===== config.mk =====
export PLATFORM = ihp-sg13g2
export DESIGN_NAME = pipe_hazard_ctrl
export DESIGN_NICKNAME = d
export VERILOG_FILES = /design/src/rtl/pipe_hazard_ctrl_pkg.sv /design/src/rtl/pipe_hazard_ctrl_haz_detect.sv /design/src/rtl/pipe_hazard_ctrl.sv
export SDC_FILE = /design/constraint.sdc
export NUM_CORES = 1
export LEC_CHECK = 0
export ABC_AREA = 1
export ABC_CLOCK_PERIOD_IN_PS = 1800
export BUFFER_PORTS_ARGS = -buffer_cell sg13g2_buf_2
export CAP_MARGIN = 25
export CORE_AREA = 17 17 80 83
export CTS_BUF_LIST = sg13g2_buf_8 sg13g2_buf_16
export DETAILED_ROUTE_END_ITERATION = 6
export DIE_AREA = 0 0 97 100
export GPL_TIMING_DRIVEN = 1
export PLACE_DENSITY_LB_ADDON = 0.12
export SKIP_LAST_GASP = 1
export SLEW_MARGIN = 15
export SYNTH_ARGS = -nofsm -noshare
export SYNTH_HDL_FRONTEND = slang
export SYNTH_SLANG_ARGS = --single-unit

===== constraint.sdc =====
create_clock -name clk -period 1.8 [get_ports clk]
set_input_delay 0.09 -clock clk [delete_from_list [all_inputs] [get_ports clk]]
set_output_delay 0.09 -clock clk [all_outputs]
set_load 0.02 [all_outputs]

===== src/rtl/pipe_hazard_ctrl_pkg.sv =====
// Shared constants and state encoding for the pipeline hazard controller.
// Optional HAZ_PERF_CNT_EN adds stall/flush performance counters in the top.
package pipe_hazard_ctrl_pkg;

  localparam logic [3:0] REG_ZERO     = 4'd0;
  localparam logic [1:0] DRAIN_CYCLES = 2'd2;

  typedef enum logic [2:0] {
    ST_RUN     = 3'd0,
    ST_LWSTALL = 3'd1,
    ST_FLUSH   = 3'd2,
    ST_DRAIN   = 3'd3,
    ST_HALT    = 3'd4
  } state_e;

endpackage


===== src/rtl/pipe_hazard_ctrl_haz_detect.sv =====
// Combinational register-address compares between the ID and EX stages.
module haz_detect
  import pipe_hazard_ctrl_pkg::*;
(
  input  logic [3:0] id_rs0_i,
  input  logic [3:0] id_rs1_i,
  input  logic       id_rs0_used_i,
  input  logic       id_rs1_used_i,
  input  logic       id_store_i,
  input  logic [3:0] ex_dst_i,
  input  logic       ex_we_i,
  input  logic       ex_mem_re_i,
  output logic       lu_hazard_o,
  output logic       st_hazard_o
);

  logic dst_live;
  logic rs0_hit;
  logic rs1_hit;

  assign dst_live = ex_dst_i != REG_ZERO;
  assign rs0_hit  = id_rs0_used_i && (id_rs0_i == ex_dst_i);
  // Store data on rs1 is bypassed at MEM, so it must not trigger a stall.
  assign rs1_hit  = id_rs1_used_i && (id_rs1_i == ex_dst_i) && !id_store_i;

  assign lu_hazard_o = ex_mem_re_i && ex_we_i && dst_live && (rs0_hit || rs1_hit);
  assign st_hazard_o = id_store_i && ex_mem_re_i && dst_live && (id_rs1_i == ex_dst_i);

endmodule


===== src/rtl/pipe_hazard_ctrl.sv =====
// Pipeline hazard FSM: load-use stall, branch flush, halt drain.
// Define HAZ_PERF_CNT_EN to add saturating stall_cnt/flush_cnt outputs.
module pipe_hazard_ctrl
  import pipe_hazard_ctrl_pkg::*;
(
  input  logic       clk,
  input  logic       rst,
  input  logic [3:0] id_rs0,
  input  logic [3:0] id_rs1,
  input  logic       id_rs0_used,
  input  logic       id_rs1_used,
  input  logic       id_store,
  input  logic [3:0] ex_dst,
  input  logic       ex_we,
  input  logic       ex_mem_re,
  input  logic       ex_br_taken,
  input  logic       ex_hlt,
  output logic       stallIF,
  output logic       stallID,
  output logic       flushIF,
  output logic       flushID,
  output logic       lwStall,
  output logic       memHazard,
  output logic       halted,
  output logic [2:0] state
`ifdef HAZ_PERF_CNT_EN
  ,
  output logic [15:0] stall_cnt,
  output logic [15:0] flush_cnt
`endif
);

  state_e     state_q, state_d;
  logic [1:0] cnt_q, cnt_d;
  logic       lwStall_q, memHazard_q, halted_q;
  logic       lu_hazard, st_hazard;
  logic       stall_if, stall_id, flush_if, flush_id;

  haz_detect u_haz_detect (
    .id_rs0_i      (id_rs0),
    .id_rs1_i      (id_rs1),
    .id_rs0_used_i (id_rs0_used),
    .id_rs1_used_i (id_rs1_used),
    .id_store_i    (id_store),
    .ex_dst_i      (ex_dst),
    .ex_we_i       (ex_we),
    .ex_mem_re_i   (ex_mem_re),
    .lu_hazard_o   (lu_hazard),
    .st_hazard_o   (st_hazard)
  );

  always_comb begin
    state_d  = state_q;
    cnt_d    = '0;
    stall_if = 1'b0;
    stall_id = 1'b0;
    flush_if = 1'b0;
    flush_id = 1'b0;
    unique case (state_q)
      ST_RUN, ST_FLUSH: begin
        if (ex_hlt) begin
          flush_if = 1'b1;
          flush_id = 1'b1;
          stall_if = 1'b1;
          state_d  = ST_DRAIN;
        end else if (state_q == ST_FLUSH) begin
          state_d = ST_RUN;
        end else if (ex_br_taken) begin
          flush_if = 1'b1;
          flush_id = 1'b1;
          state_d  = ST_FLUSH;
        end else if (lu_hazard) begin
          stall_if = 1'b1;
          stall_id = 1'b1;
          state_d  = ST_LWSTALL;
        end
      end
      ST_LWSTALL: state_d = ST_RUN;
      ST_DRAIN: begin
        stall_if = 1'b1;
        if (cnt_q == DRAIN_CYCLES) state_d = ST_HALT;
        else                       cnt_d   = cnt_q + 2'd1;
      end
      ST_HALT: begin
        stall_if = 1'b1;
        stall_id = 1'b1;
      end
      default: state_d = ST_RUN;
    endcase
    if (rst) begin
      state_d  = ST_RUN;
      cnt_d    = '0;
      stall_if = 1'b0;
      stall_id = 1'b0;
      flush_if = 1'b0;
      flush_id = 1'b0;
    end
  end

  always_ff @(posedge clk) begin
    if (rst) begin
      state_q     <= ST_RUN;
      cnt_q       <= '0;
      lwStall_q   <= 1'b0;
      memHazard_q <= 1'b0;
      halted_q    <= 1'b0;
    end else begin
      state_q     <= state_d;
      cnt_q       <= cnt_d;
      lwStall_q   <= state_d == ST_LWSTALL;
      memHazard_q <= st_hazard && (state_q == ST_RUN) && !ex_br_taken && !ex_hlt;
      halted_q    <= state_d == ST_HALT;
    end
  end

  assign stallIF   = stall_if;
  assign stallID   = stall_id;
  assign flushIF   = flush_if;
  assign flushID   = flush_id;
  assign lwStall   = lwStall_q;
  assign memHazard = memHazard_q;
  assign halted    = halted_q;
  assign state     = state_q;

`ifdef HAZ_PERF_CNT_EN
  logic [15:0] stall_cnt_q, flush_cnt_q;

  always_ff @(posedge clk) begin
    if (rst) begin
      stall_cnt_q <= '0;
      flush_cnt_q <= '0;
    end else begin
      if (stall_id && (state_q != ST_HALT) && (stall_cnt_q != '1))
        stall_cnt_q <= stall_cnt_q + 16'd1;
      if (flush_id && (flush_cnt_q != '1))
        flush_cnt_q <= flush_cnt_q + 16'd1;
    end
  end

  assign stall_cnt = stall_cnt_q;
  assign flush_cnt = flush_cnt_q;
`endif

endmodule


==> summary.md, run 1 <==
| Metric | Value |
|---|---|
| Status | `completed` |
| Power, Total | `474 µW` |
| Worst EP required | `1710 ps` |
| Max Transition Viols Final | `0` |
| Initial antenna violation count | `0` |
| CP Class | `primary input to output pin` |
| Cell Area, Synth | `934 µm²` |
| Site Rows | `16` |
| Power Density | `362 nW/µm²` |
| Clock buffer depth | `2` |
| H-tree depth | `1` |
| CTS Hold Bufs | `0` |
| Drt drc | `0` |
| # IOs | `31` |
| Routability Congestion | `0.497` |
| Post_cts resized | `0` |
| Critical Path End Type | `output pin` |
| CORE AREA | `3770 µm²` |
| Vias in the first global route | `591` |
| RR Endpoint | `cnt_q[1]` |
| RR Startpoint | `state[2]` |
| IO Port Bufs | `30` |
| Placed Instances | `106` |
| RSZ-0062 raised after global routing | `no` |
| Max-fanout violation count | `0` |
| Yosys warns | `1` |
| Fin area | `roughly 1300 µm²` |
| Crit path launch type | `primary input` |
| CTS sink cnt | `7` |
| Num CTS Buffers | `3` |
| Hold EP | `memHazard` |
| Least-Margin Pin Slew | `about 200 ps` |
| Seq cells post-synth | `7` |
| Total iterations of the first detailed-routing run | `4` |
| Hold path cells | `3` |
| Worst R2R Setup Slack | `980 ps` |
| Vias | `514` |
| Max Fclk | `between 1000 and 1500 MHz` |
| Setup Viol. Count Final | `0` |
| WL final | `2180 µm` |
| Share of layout cells above drive strength 1 | `0.400` |
| Skew final | `approximately 1.6 ps` |
| Yosys cell types | `20` |
| Arrival time at the worst endpoint | `880 ps` |
| Area delta synth->final | `40.4%` |
| Well Taps | `0` |
| CTS root buf | `buf_8` |
| Max cap viols | `0` |
| Routed wire per std cell | `19.8 µm` |
| Setup TNS | `0 ps` |
| Slew margin rel. | `0.920` |
| Die Area | `roughly 9700 µm²` |
| Commonest non-fill, non-tap cell in the layout | `buf_2` |
| Die H | `approximately 100 µm` |
| Min-Delay Path Class | `primary input to flop` |
| Total grt overflow | `0` |
| Peak supply drop | `2740 µV` |
| DRT iter0 DRCs | `19` |
| DP Wirelength | `1930 µm` |
| Seq. cell area | `between 300 and 400 µm²` |
| CTS clk-pin slew, worst paths | `~20 ps` |
| Global-route wire length before repair | `3500 µm` |
| Worst hold start | `id_store` |
| Post-Syn Instances | `72` |
| CP Max Fanout | `3` |
| Syn Area/Cell | `13.0 µm²` |
| Largest net degree at the start of global routing | `7` |
| Nets@finish | `132` |
| # Post-CTS Setup Buffers | `0` |
| Routed vias/inst | `4.67` |
| Clock latency at the later pin of the worst-skew pair | `120 ps` |
| Worst hold slack | `147 ps` |
| Post-layout min period | `972 ps` |
| Worst reg2reg path depth | `4` |
| Fillers | `274` |
| Commonest cells after routing, fill and taps aside | `buf_2, inv_1, nand2_1, nand2_2` |
| Multi-input logic area | `510 µm²` |
| GR Util All Layers | `0.0358` |
| Register area share after synthesis | `0.367` |
| Fin cells | `110` |
| Dpl cell area | `1240 µm²` |
| Die X | `97 µm` |
| CTS tree | `built` |
| Antenna cells | `0` |
| Endpoints failing hold | `0` |
| Antenna viol nets, final | `0` |
| Crit share post-route | `0.540` |
| Leak Pwr | `0.156 µW` |
| Initial Utilization | `0.248` |
[final cells by class]
type / count / area share
multi-input combinational: 51 / 0.389
clock buffer: 3 / 0.0539
timing repair buffer: 30 / 0.207
sequential: 7 / 0.261
inverter: 11 / 0.0456
clock inverter: 1 / 0.00415
tie: 7 / 0.0387
[power by group]
part / switching (µW) / internal (µW)
clock network: 48.1 / 124
logic: 40.6 / 35.3
registers: 5.46 / 221
total: 94.1 / 380
[registers in the layout (all words and copies together) (netlist names)]
name and flops:
memHazard 1, lwStall 1, cnt_q 2, state 3
[layer usage]
| metal | wire (µm) | global-route usage |
|---|---|---|
| Metal3 | 829 | 0.0551 |
| Metal5 | 0 | 0 |
| Metal4 | 8 | 0 |
| Metal2 | 1340 | 0.0938 |
[per-stage QoR]
stage / setup slack [ps] / util
detailed placement: 814 / 0.327
floorplan: 927 / -
global placement: 823 / 0.327
global route: 680 / 0.348
CTS: 812 / 0.348
finish: 828 / 0.348
[cell families (layout without fill, tap and decap cells)]
kind of cell | after synthesis | count (layout) | synth area share
AOI/OAI and AO/OA | 7 | 7 | 0.0738
xor gates and xnor gates | 7 | 7 | 0.109
buffers and inverters | 13 | 45 | 0.0796
DFF | 7 | 7 | 0.367
other | 1 | 7 | 0.00777
and+or+nand+nor | 37 | 37 | 0.363
[how the worst max path moves through the flow]
stage | startpoint | to | slack, ps
final | ex_dst[2] | stallIF | 830
after global routing | state[2] | stallIF | 680
after CTS | ex_dst[2] | stallIF | 810
after global placement | ex_dst[2] | stallIF | 820
after floorplan | state[0] | flushIF | 930
after detailed placement | ex_dst[2] | stallIF | 810
[synthesized netlist by cell type]
library cell	n	area (µm²)
xor2_1	3	43.5
inv_1	11	59.9
nand3_1	4	36.3
nor2_1	6	43.5
a21oi_1	6	54.4
nand4_1	1	10.9
xnor2_1	4	58.1
tiehi	1	7.26
nor4_1	2	21.8
nor2_2	1	10.9
nand2_1	9	65.3
nor3_1	2	18.1
buf_1	2	14.5
nor2b_1	1	9.07
nand2b_1	1	9.07
and4_1	1	14.5
dfrbpq_1	7	343
nand2_2	8	87.1
a21oi_2	1	14.5
nor2b_2	1	12.7
[worst max-delay path: stages]
cell,delay [ps]
buf_2,70
xnor2_1,90
nand2_1,70
nor2_2,90
nand2_2,50
nand2_2,40
nand3_1,100
a21oi_2,90
inv_1,50
nand2_1,40
buf_2,100
No activity file was read; power rests on OpenSTA's default activity.
==> inputs of run 2 (changes only) <==
--- a/config.mk
+++ b/config.mk
@@ -6,7 +6,7 @@
 export NUM_CORES = 1
 export LEC_CHECK = 0
 export ABC_AREA = 1
-export ABC_CLOCK_PERIOD_IN_PS = 1800
+export ABC_CLOCK_PERIOD_IN_PS = 900
 export BUFFER_PORTS_ARGS = -buffer_cell sg13g2_buf_2
 export CAP_MARGIN = 25
 export CORE_AREA = 17 17 80 83
==> constraint.sdc (replaced) <==
create_clock -name clk -period 0.9 [get_ports clk]
set_input_delay 0.045 -clock clk [delete_from_list [all_inputs] [get_ports clk]]
set_output_delay 0.045 -clock clk [all_outputs]
set_load 0.02 [all_outputs]
==> run 2 against run 1 <==
  * Non-clock buffer count increased by 2
  * Via count increased by 2.9%
  * Worst setup slack got worse by 800 ps
  * Highest routed layer unchanged
  * Count of clock-buffer cells in the layout unchanged
  * Combinational power increased by 140%
  * Utilization increased by 4.1 points
  * Critical path depth unchanged
  * Clock power increased by 100%
  * Clock skew decreased by 1.1 ps
==> summary.md, run 2 (synthesis gave the netlist of run 1 again) <==
| Metric | Value |
|---|---|
| Crit share post-route | `0.970` |
| Fillers | `252` |
| DP Wirelength | `1940 µm` |
| Global-route wire length before repair | `3500 µm` |
| Die Area | `approximately 9700 µm²` |
| IO Port Bufs | `30` |
| Arrival time at the worst endpoint | `830 ps` |
| CTS root buf | `buf_8` |
| Endpoints failing hold | `0` |
| Share of layout cells above drive strength 1 | `0.438` |
| Routed wire per std cell | `20.1 µm` |
| Clock buffer depth | `2` |
| Worst hold slack | `98.3 ps` |
| Peak supply drop | `3860 µV` |
| RSZ-0062 raised after global routing | `yes` |
| Slew margin rel. | `0.939` |
| Commonest non-fill, non-tap cell in the layout | `buf_2` |
| Vias in the first global route | `579` |
| Max Fclk | `around 1100 MHz` |
| Worst hold start | `id_store` |
| Antenna cells | `0` |
| Least-Margin Pin Slew | `153 ps` |
| Setup TNS | `0 ps` |
| CP Cell Sequence | `buf_16 -> xnor2_1 -> nand2_2 -> nor2_2 -> nand2_2 -> nand2_2 -> nand3_1 -> a21oi_2 -> inv_1 -> nand2_1 -> buf_2` |
| Crit path launch type | `primary input` |
| Largest stage delay on the critical path | `about 100 ps` |
| CTS tree | `built` |
| # Post-CTS Setup Buffers | `0` |
| CORE AREA | `3770 µm²` |
| Area delta synth->final | `57.1%` |
| Skew final | `0.519 ps` |
| Max Transition Viols Final | `0` |
| CP dominant cell by count | `nand2_2` |
| RR Startpoint | `state[2]` |
| Drt drc | `0` |
| Leak Pwr | `0.152 µW` |
| CP max-delay cell | `nand3_1` |
| Site Rows | `16` |
| DRT iter0 DRCs | `21` |
| Min-Delay Path Class | `primary input to flop` |
| CTS Hold Bufs | `0` |
| Die H | `roughly 100 µm` |
| Power Density | `669 nW/µm²` |
| Power, Total | `981 µW` |
| WL final | `2250 µm` |
| Well Taps | `0` |
| Commonest cells after routing, fill and taps aside | `buf_2, inv_1, nand2_1, nand2_2, tiehi` |
| CP Max Fanout | `3` |
| Critical Path Start | `id_rs1[1]` |
| CTS clk-pin slew, worst paths | `20 ps` |
| Critical Path End Type | `output pin` |
| Initial Utilization | `0.248` |
| Post-layout min period | `873 ps` |
| Worst EP required | `850 ps` |
| Die X | `97 µm` |
| Antenna viol nets, final | `0` |
| Num CTS Buffers | `3` |
| GR Util All Layers | `0.0342` |
| H-tree depth | `1` |
| Total iterations of the first detailed-routing run | `2` |
| Vias | `between 500 and 600` |
| Setup Viol. Count Final | `0` |
| Max cap viols | `0` |
| # IOs | `31` |
| CTS sink cnt | `7` |
| Routability Congestion | `0.497` |
| Total grt overflow | `0` |
| Status | `completed` |
| Initial antenna violation count | `0` |
| CP Class | `primary input to output pin` |
| Routed vias/inst | `4.72` |
| Clock latency at the later pin of the worst-skew pair | `120 ps` |
| Number of flip-flops in the largest register | `3` |
| Nets@finish | `134` |
| Max-fanout violation count | `0` |
| Largest net degree at the start of global routing | `6` |
[run 2: power breakdown]
group | switching, µW | internal [µW] | total (µW)
Combinational | 87.0 | 97.3 | 184
Clock | 96.5 | 248 | 345
Sequential | 9.33 | 443 | 452
[run 2: critical path, delay by kind of cell]
family          cells  cell delay, ps
compound gates      1              90
xor+xnor            1              90
buf+inv             3             210
simple gates        6             400
[run 2: layout make-up]
cell class	instances	area, µm²	share of cell area
tie	7	50.8	0.0346
sequential	7	347	0.236
timing repair buffer	32	403	0.274
clock inverter	1	5.44	0.00371
inverter	11	59.9	0.0408
clock buffer	3	70.8	0.0482
multi-input combinational	51	532	0.362
[run 2: final timing paths]
check / cells past startpoint / slack (ps) / endpoint
worst max-delay path: 11 / 30 / stallIF
worst min-delay path: 3 / 100 / memHazard
worst max register to register: 4 / 130 / cnt_q[1]
worst min register to register: 1 / 250 / cnt_q[1]
[run 2: what timing repair did]
action	4_1_cts	5_1_grt
hold endpoints to repair	0	0
gates resized for setup	0	13
setup endpoints to repair	0	4
[run 2: metal layers]
metal | GRT usage | wire length [µm] | share of wire | up-vias
Metal3 | 0.0528 | 821 | 0.37 | 2
Metal1 | - | - | - | 306
Metal4 | 0 | 7 | 0.0031 | 0
Metal2 | 0.0895 | 1420 | 0.63 | 221
Metal5 | 0 | 0 | 0 | -
[run 2: through the flow]
step	area, µm²	cells	utilization	worst slack, ps
after floorplan	978	78	-	72.2
after global placement	1250	108	0.331	-7.98
after detailed placement	1250	108	0.331	2.74
after CTS	1330	112	0.351	1.13
after global routing	1470	112	0.389	-58.7
final	1470	112	0.389	27.2
==> inputs of run 3 (changes only) <==
--- a/config.mk
+++ b/config.mk
@@ -9,10 +9,10 @@
 export ABC_CLOCK_PERIOD_IN_PS = 900
 export BUFFER_PORTS_ARGS = -buffer_cell sg13g2_buf_2
 export CAP_MARGIN = 25
-export CORE_AREA = 17 17 80 83
+export CORE_AREA = 25 25 88 91
 export CTS_BUF_LIST = sg13g2_buf_8 sg13g2_buf_16
 export DETAILED_ROUTE_END_ITERATION = 6
-export DIE_AREA = 0 0 97 100
+export DIE_AREA = 0 0 113 116
 export GPL_TIMING_DRIVEN = 1
 export PLACE_DENSITY_LB_ADDON = 0.12
 export SKIP_LAST_GASP = 1
==> run 3 against run 2 <==
  * Clock power fell by 1%
  * Hold slack improved by 9.9 ps
  * Sequential power barely moved
  * Sequential cell count did not move
  * Global-route usage fell by 0.52 points
  * Count of clock-buffer cells in the layout did not move
  * First-iteration DRC count fell by 38%
  * Critical endpoint is now stallID
  * Highest routed layer unchanged
==> summary.md, run 3 (synthesis gave the netlist of run 1 again) <==
| Metric | Value |
|---|---|
| Worst hold start | `id_store` |
| Routability Congestion | `0.482` |
| Crit share post-route | `0.981` |
| Worst R2R Setup Slack | `80 ps` |
| Setup Viol. Count Final | `0` |
| Arrival time at the worst endpoint | `840 ps` |
| Status | `completed` |
| Min-Delay Path Class | `primary input to flop` |
| Hold path cells | `3` |
| Global-route wire length before repair | `a little under 4000 µm` |
| Antenna viol nets, final | `0` |
| WL final | `2660 µm` |
| # IOs | `31` |
| RR Endpoint | `lwStall` |
| CP Max Fanout | `3` |
| Drt drc | `0` |
| Peak supply drop | `between 4000 and 5000 µV` |
| Max cap viols | `0` |
| Nets@finish | `between 100 and 150` |
| Num CTS Buffers | `3` |
| Clock buffer depth | `2` |
| Commonest non-fill, non-tap cell in the layout | `buf_2` |
| Least-Margin Pin Slew | `roughly 160 ps` |
| Vias in the first global route | `a little under 600` |
| Endpoints failing hold | `0` |
| Clock latency at the later pin of the worst-skew pair | `120 ps` |
| Initial Utilization | `0.233` |
| Power Density | `621 nW/µm²` |
| Largest net degree at the start of global routing | `6` |
| Max-fanout violation count | `0` |
| Crit path buf inv count | `3` |
| Routed wire per std cell | `21.8 µm` |
| CTS sink cnt | `7` |
| Vias | `551` |
| CP max-delay cell | `buf_2` |
| Largest stage delay on the critical path | `approximately 110 ps` |
| IO Port Bufs | `30` |
| RR Startpoint | `state[2]` |
| DRT iter0 DRCs | `13` |
| Slew margin rel. | `0.935` |
| Antenna cells | `0` |
| CTS tree | `built` |
| Die H | `116 µm` |
| Share of layout cells above drive strength 1 | `0.418` |
| Total grt overflow | `0` |
| GR Util All Layers | `0.0290` |
| CTS root buf | `buf_8` |
| Placed Instances | `around 110` |
| Number of flip-flops in the largest register | `3` |
| Hold EP | `memHazard` |
| CP Class | `primary input to output pin` |
| Fin area | `1640 µm²` |
| Critical Path End Type | `output pin` |
| Initial antenna violation count | `0` |
| Die Area | `13100 µm²` |
| Fin cells | `122` |
| Critical path's top delay family | `simple AND/OR/NAND/NOR gates` |
| Max Transition Viols Final | `0` |
| Worst EP required | `about 850 ps` |
| Site Rows | `17` |
| Die X | `113 µm` |
| CORE AREA | `4010 µm²` |
| CP Cell Sequence | `buf_2 -> xnor2_1 -> nand2_2 -> nor2_2 -> nand2_2 -> nand2_2 -> buf_1 -> nand4_1 -> a21oi_1 -> buf_2` |
| Leak Pwr | `about 0.16 µW` |
| H-tree depth | `1` |
| Crit path launch type | `primary input` |
| RSZ-0062 raised after global routing | `yes` |
| CTS clk-pin slew, worst paths | `20 ps` |
| Area delta synth->final | `75.9%` |
| Dpl cell area | `1240 µm²` |
| CTS Hold Bufs | `0` |
| Skew final | `1.28 ps` |
| Post-layout min period | `883 ps` |
| Well Taps | `0` |
| Commonest cells after routing, fill and taps aside | `buf_2, buf_1, inv_1, buf_8, nand2_2` |
| Routed vias/inst | `4.52` |
| Max Fclk | `between 1000 and 1500 MHz` |
| Worst reg2reg path depth | `6` |
| Total iterations of the first detailed-routing run | `3` |
| DP Wirelength | `2170 µm` |
| CP dominant cell by count | `nand2_2` |
==> run 3: cell count changes in the layout (fill, tap and decap cells not counted), sizes merged <==
cell	delta
buf	+10
==> run 3: what timing repair did <==
| item | CTS | global route |
|---|---|---|
| pin swaps | 6 | 12 |
| resized for setup | 3 | 18 |
| setup buffers | 11 | 3 |
| cloned | 0 | 0 |
| endpoints found under the setup margin | 1 | 7 |
==> run 3: area by class of cell <==
class | count | area [µm²]
Sequential cell | 7 | 345
Clock buffer | 3 | 70.8
Inverter | 11 | 63.5
Timing Repair Buffer | 42 | 570
Clock inverter | 1 | 5.44
Multi-Input combinational cell | 51 | 539
Fill cell | 269 | 2370
Tie cell | 7 | 50.8
==> run 3: worst max path at each step <==
stage                     startpoint   endpoint  cells after the start
after global placement     ex_dst[2]    stallIF                     11
after global routing       ex_dst[2]  memHazard                     11
after detailed placement   ex_dst[2]    stallIF                     11
after CTS                  ex_dst[0]    stallIF                     11
after floorplan             state[0]    flushIF                      6
final                      id_rs1[1]    stallID                     10
==> run 3: power breakdown <==
group	switching, µW	internal [µW]
Clock	92.7	248
Sequential	8.15	442
Combinational	97.7	132
==> run 3: stage by stage <==
step | utilization | worst slack (ps) | hold slack [ps] | power [µW] | setup TNS (ps)
after floorplan | - | 72.2 | 143 | 541 | 0
after CTS | 0.353 | 0.597 | 96.0 | 973 | 0
after detailed placement | 0.310 | -12.8 | 226 | 613 | -15.7
after global routing | 0.410 | -77.4 | 116 | 1070 | -286
after global placement | 0.310 | -19.5 | 221 | 613 | -33.3
final | 0.410 | 17.4 | 108 | 1020 | 0
==> run 3: layer usage <==
metal	wire length, µm	up-vias	track usage
Metal1	-	324	-
Metal2	1810	223	0.0833
Metal3	837	4	0.0375
Metal4	10	0	0
Metal5	0	-	0
==> run 3: worst register-to-register path, stage delays in order (launching register included) <==
cell	delay, ps
dfrbpq_2	190
inv_1	50
a21oi_1	80
nand3_1	120
a21oi_2	100
buf_1	80
nor2b_2	90
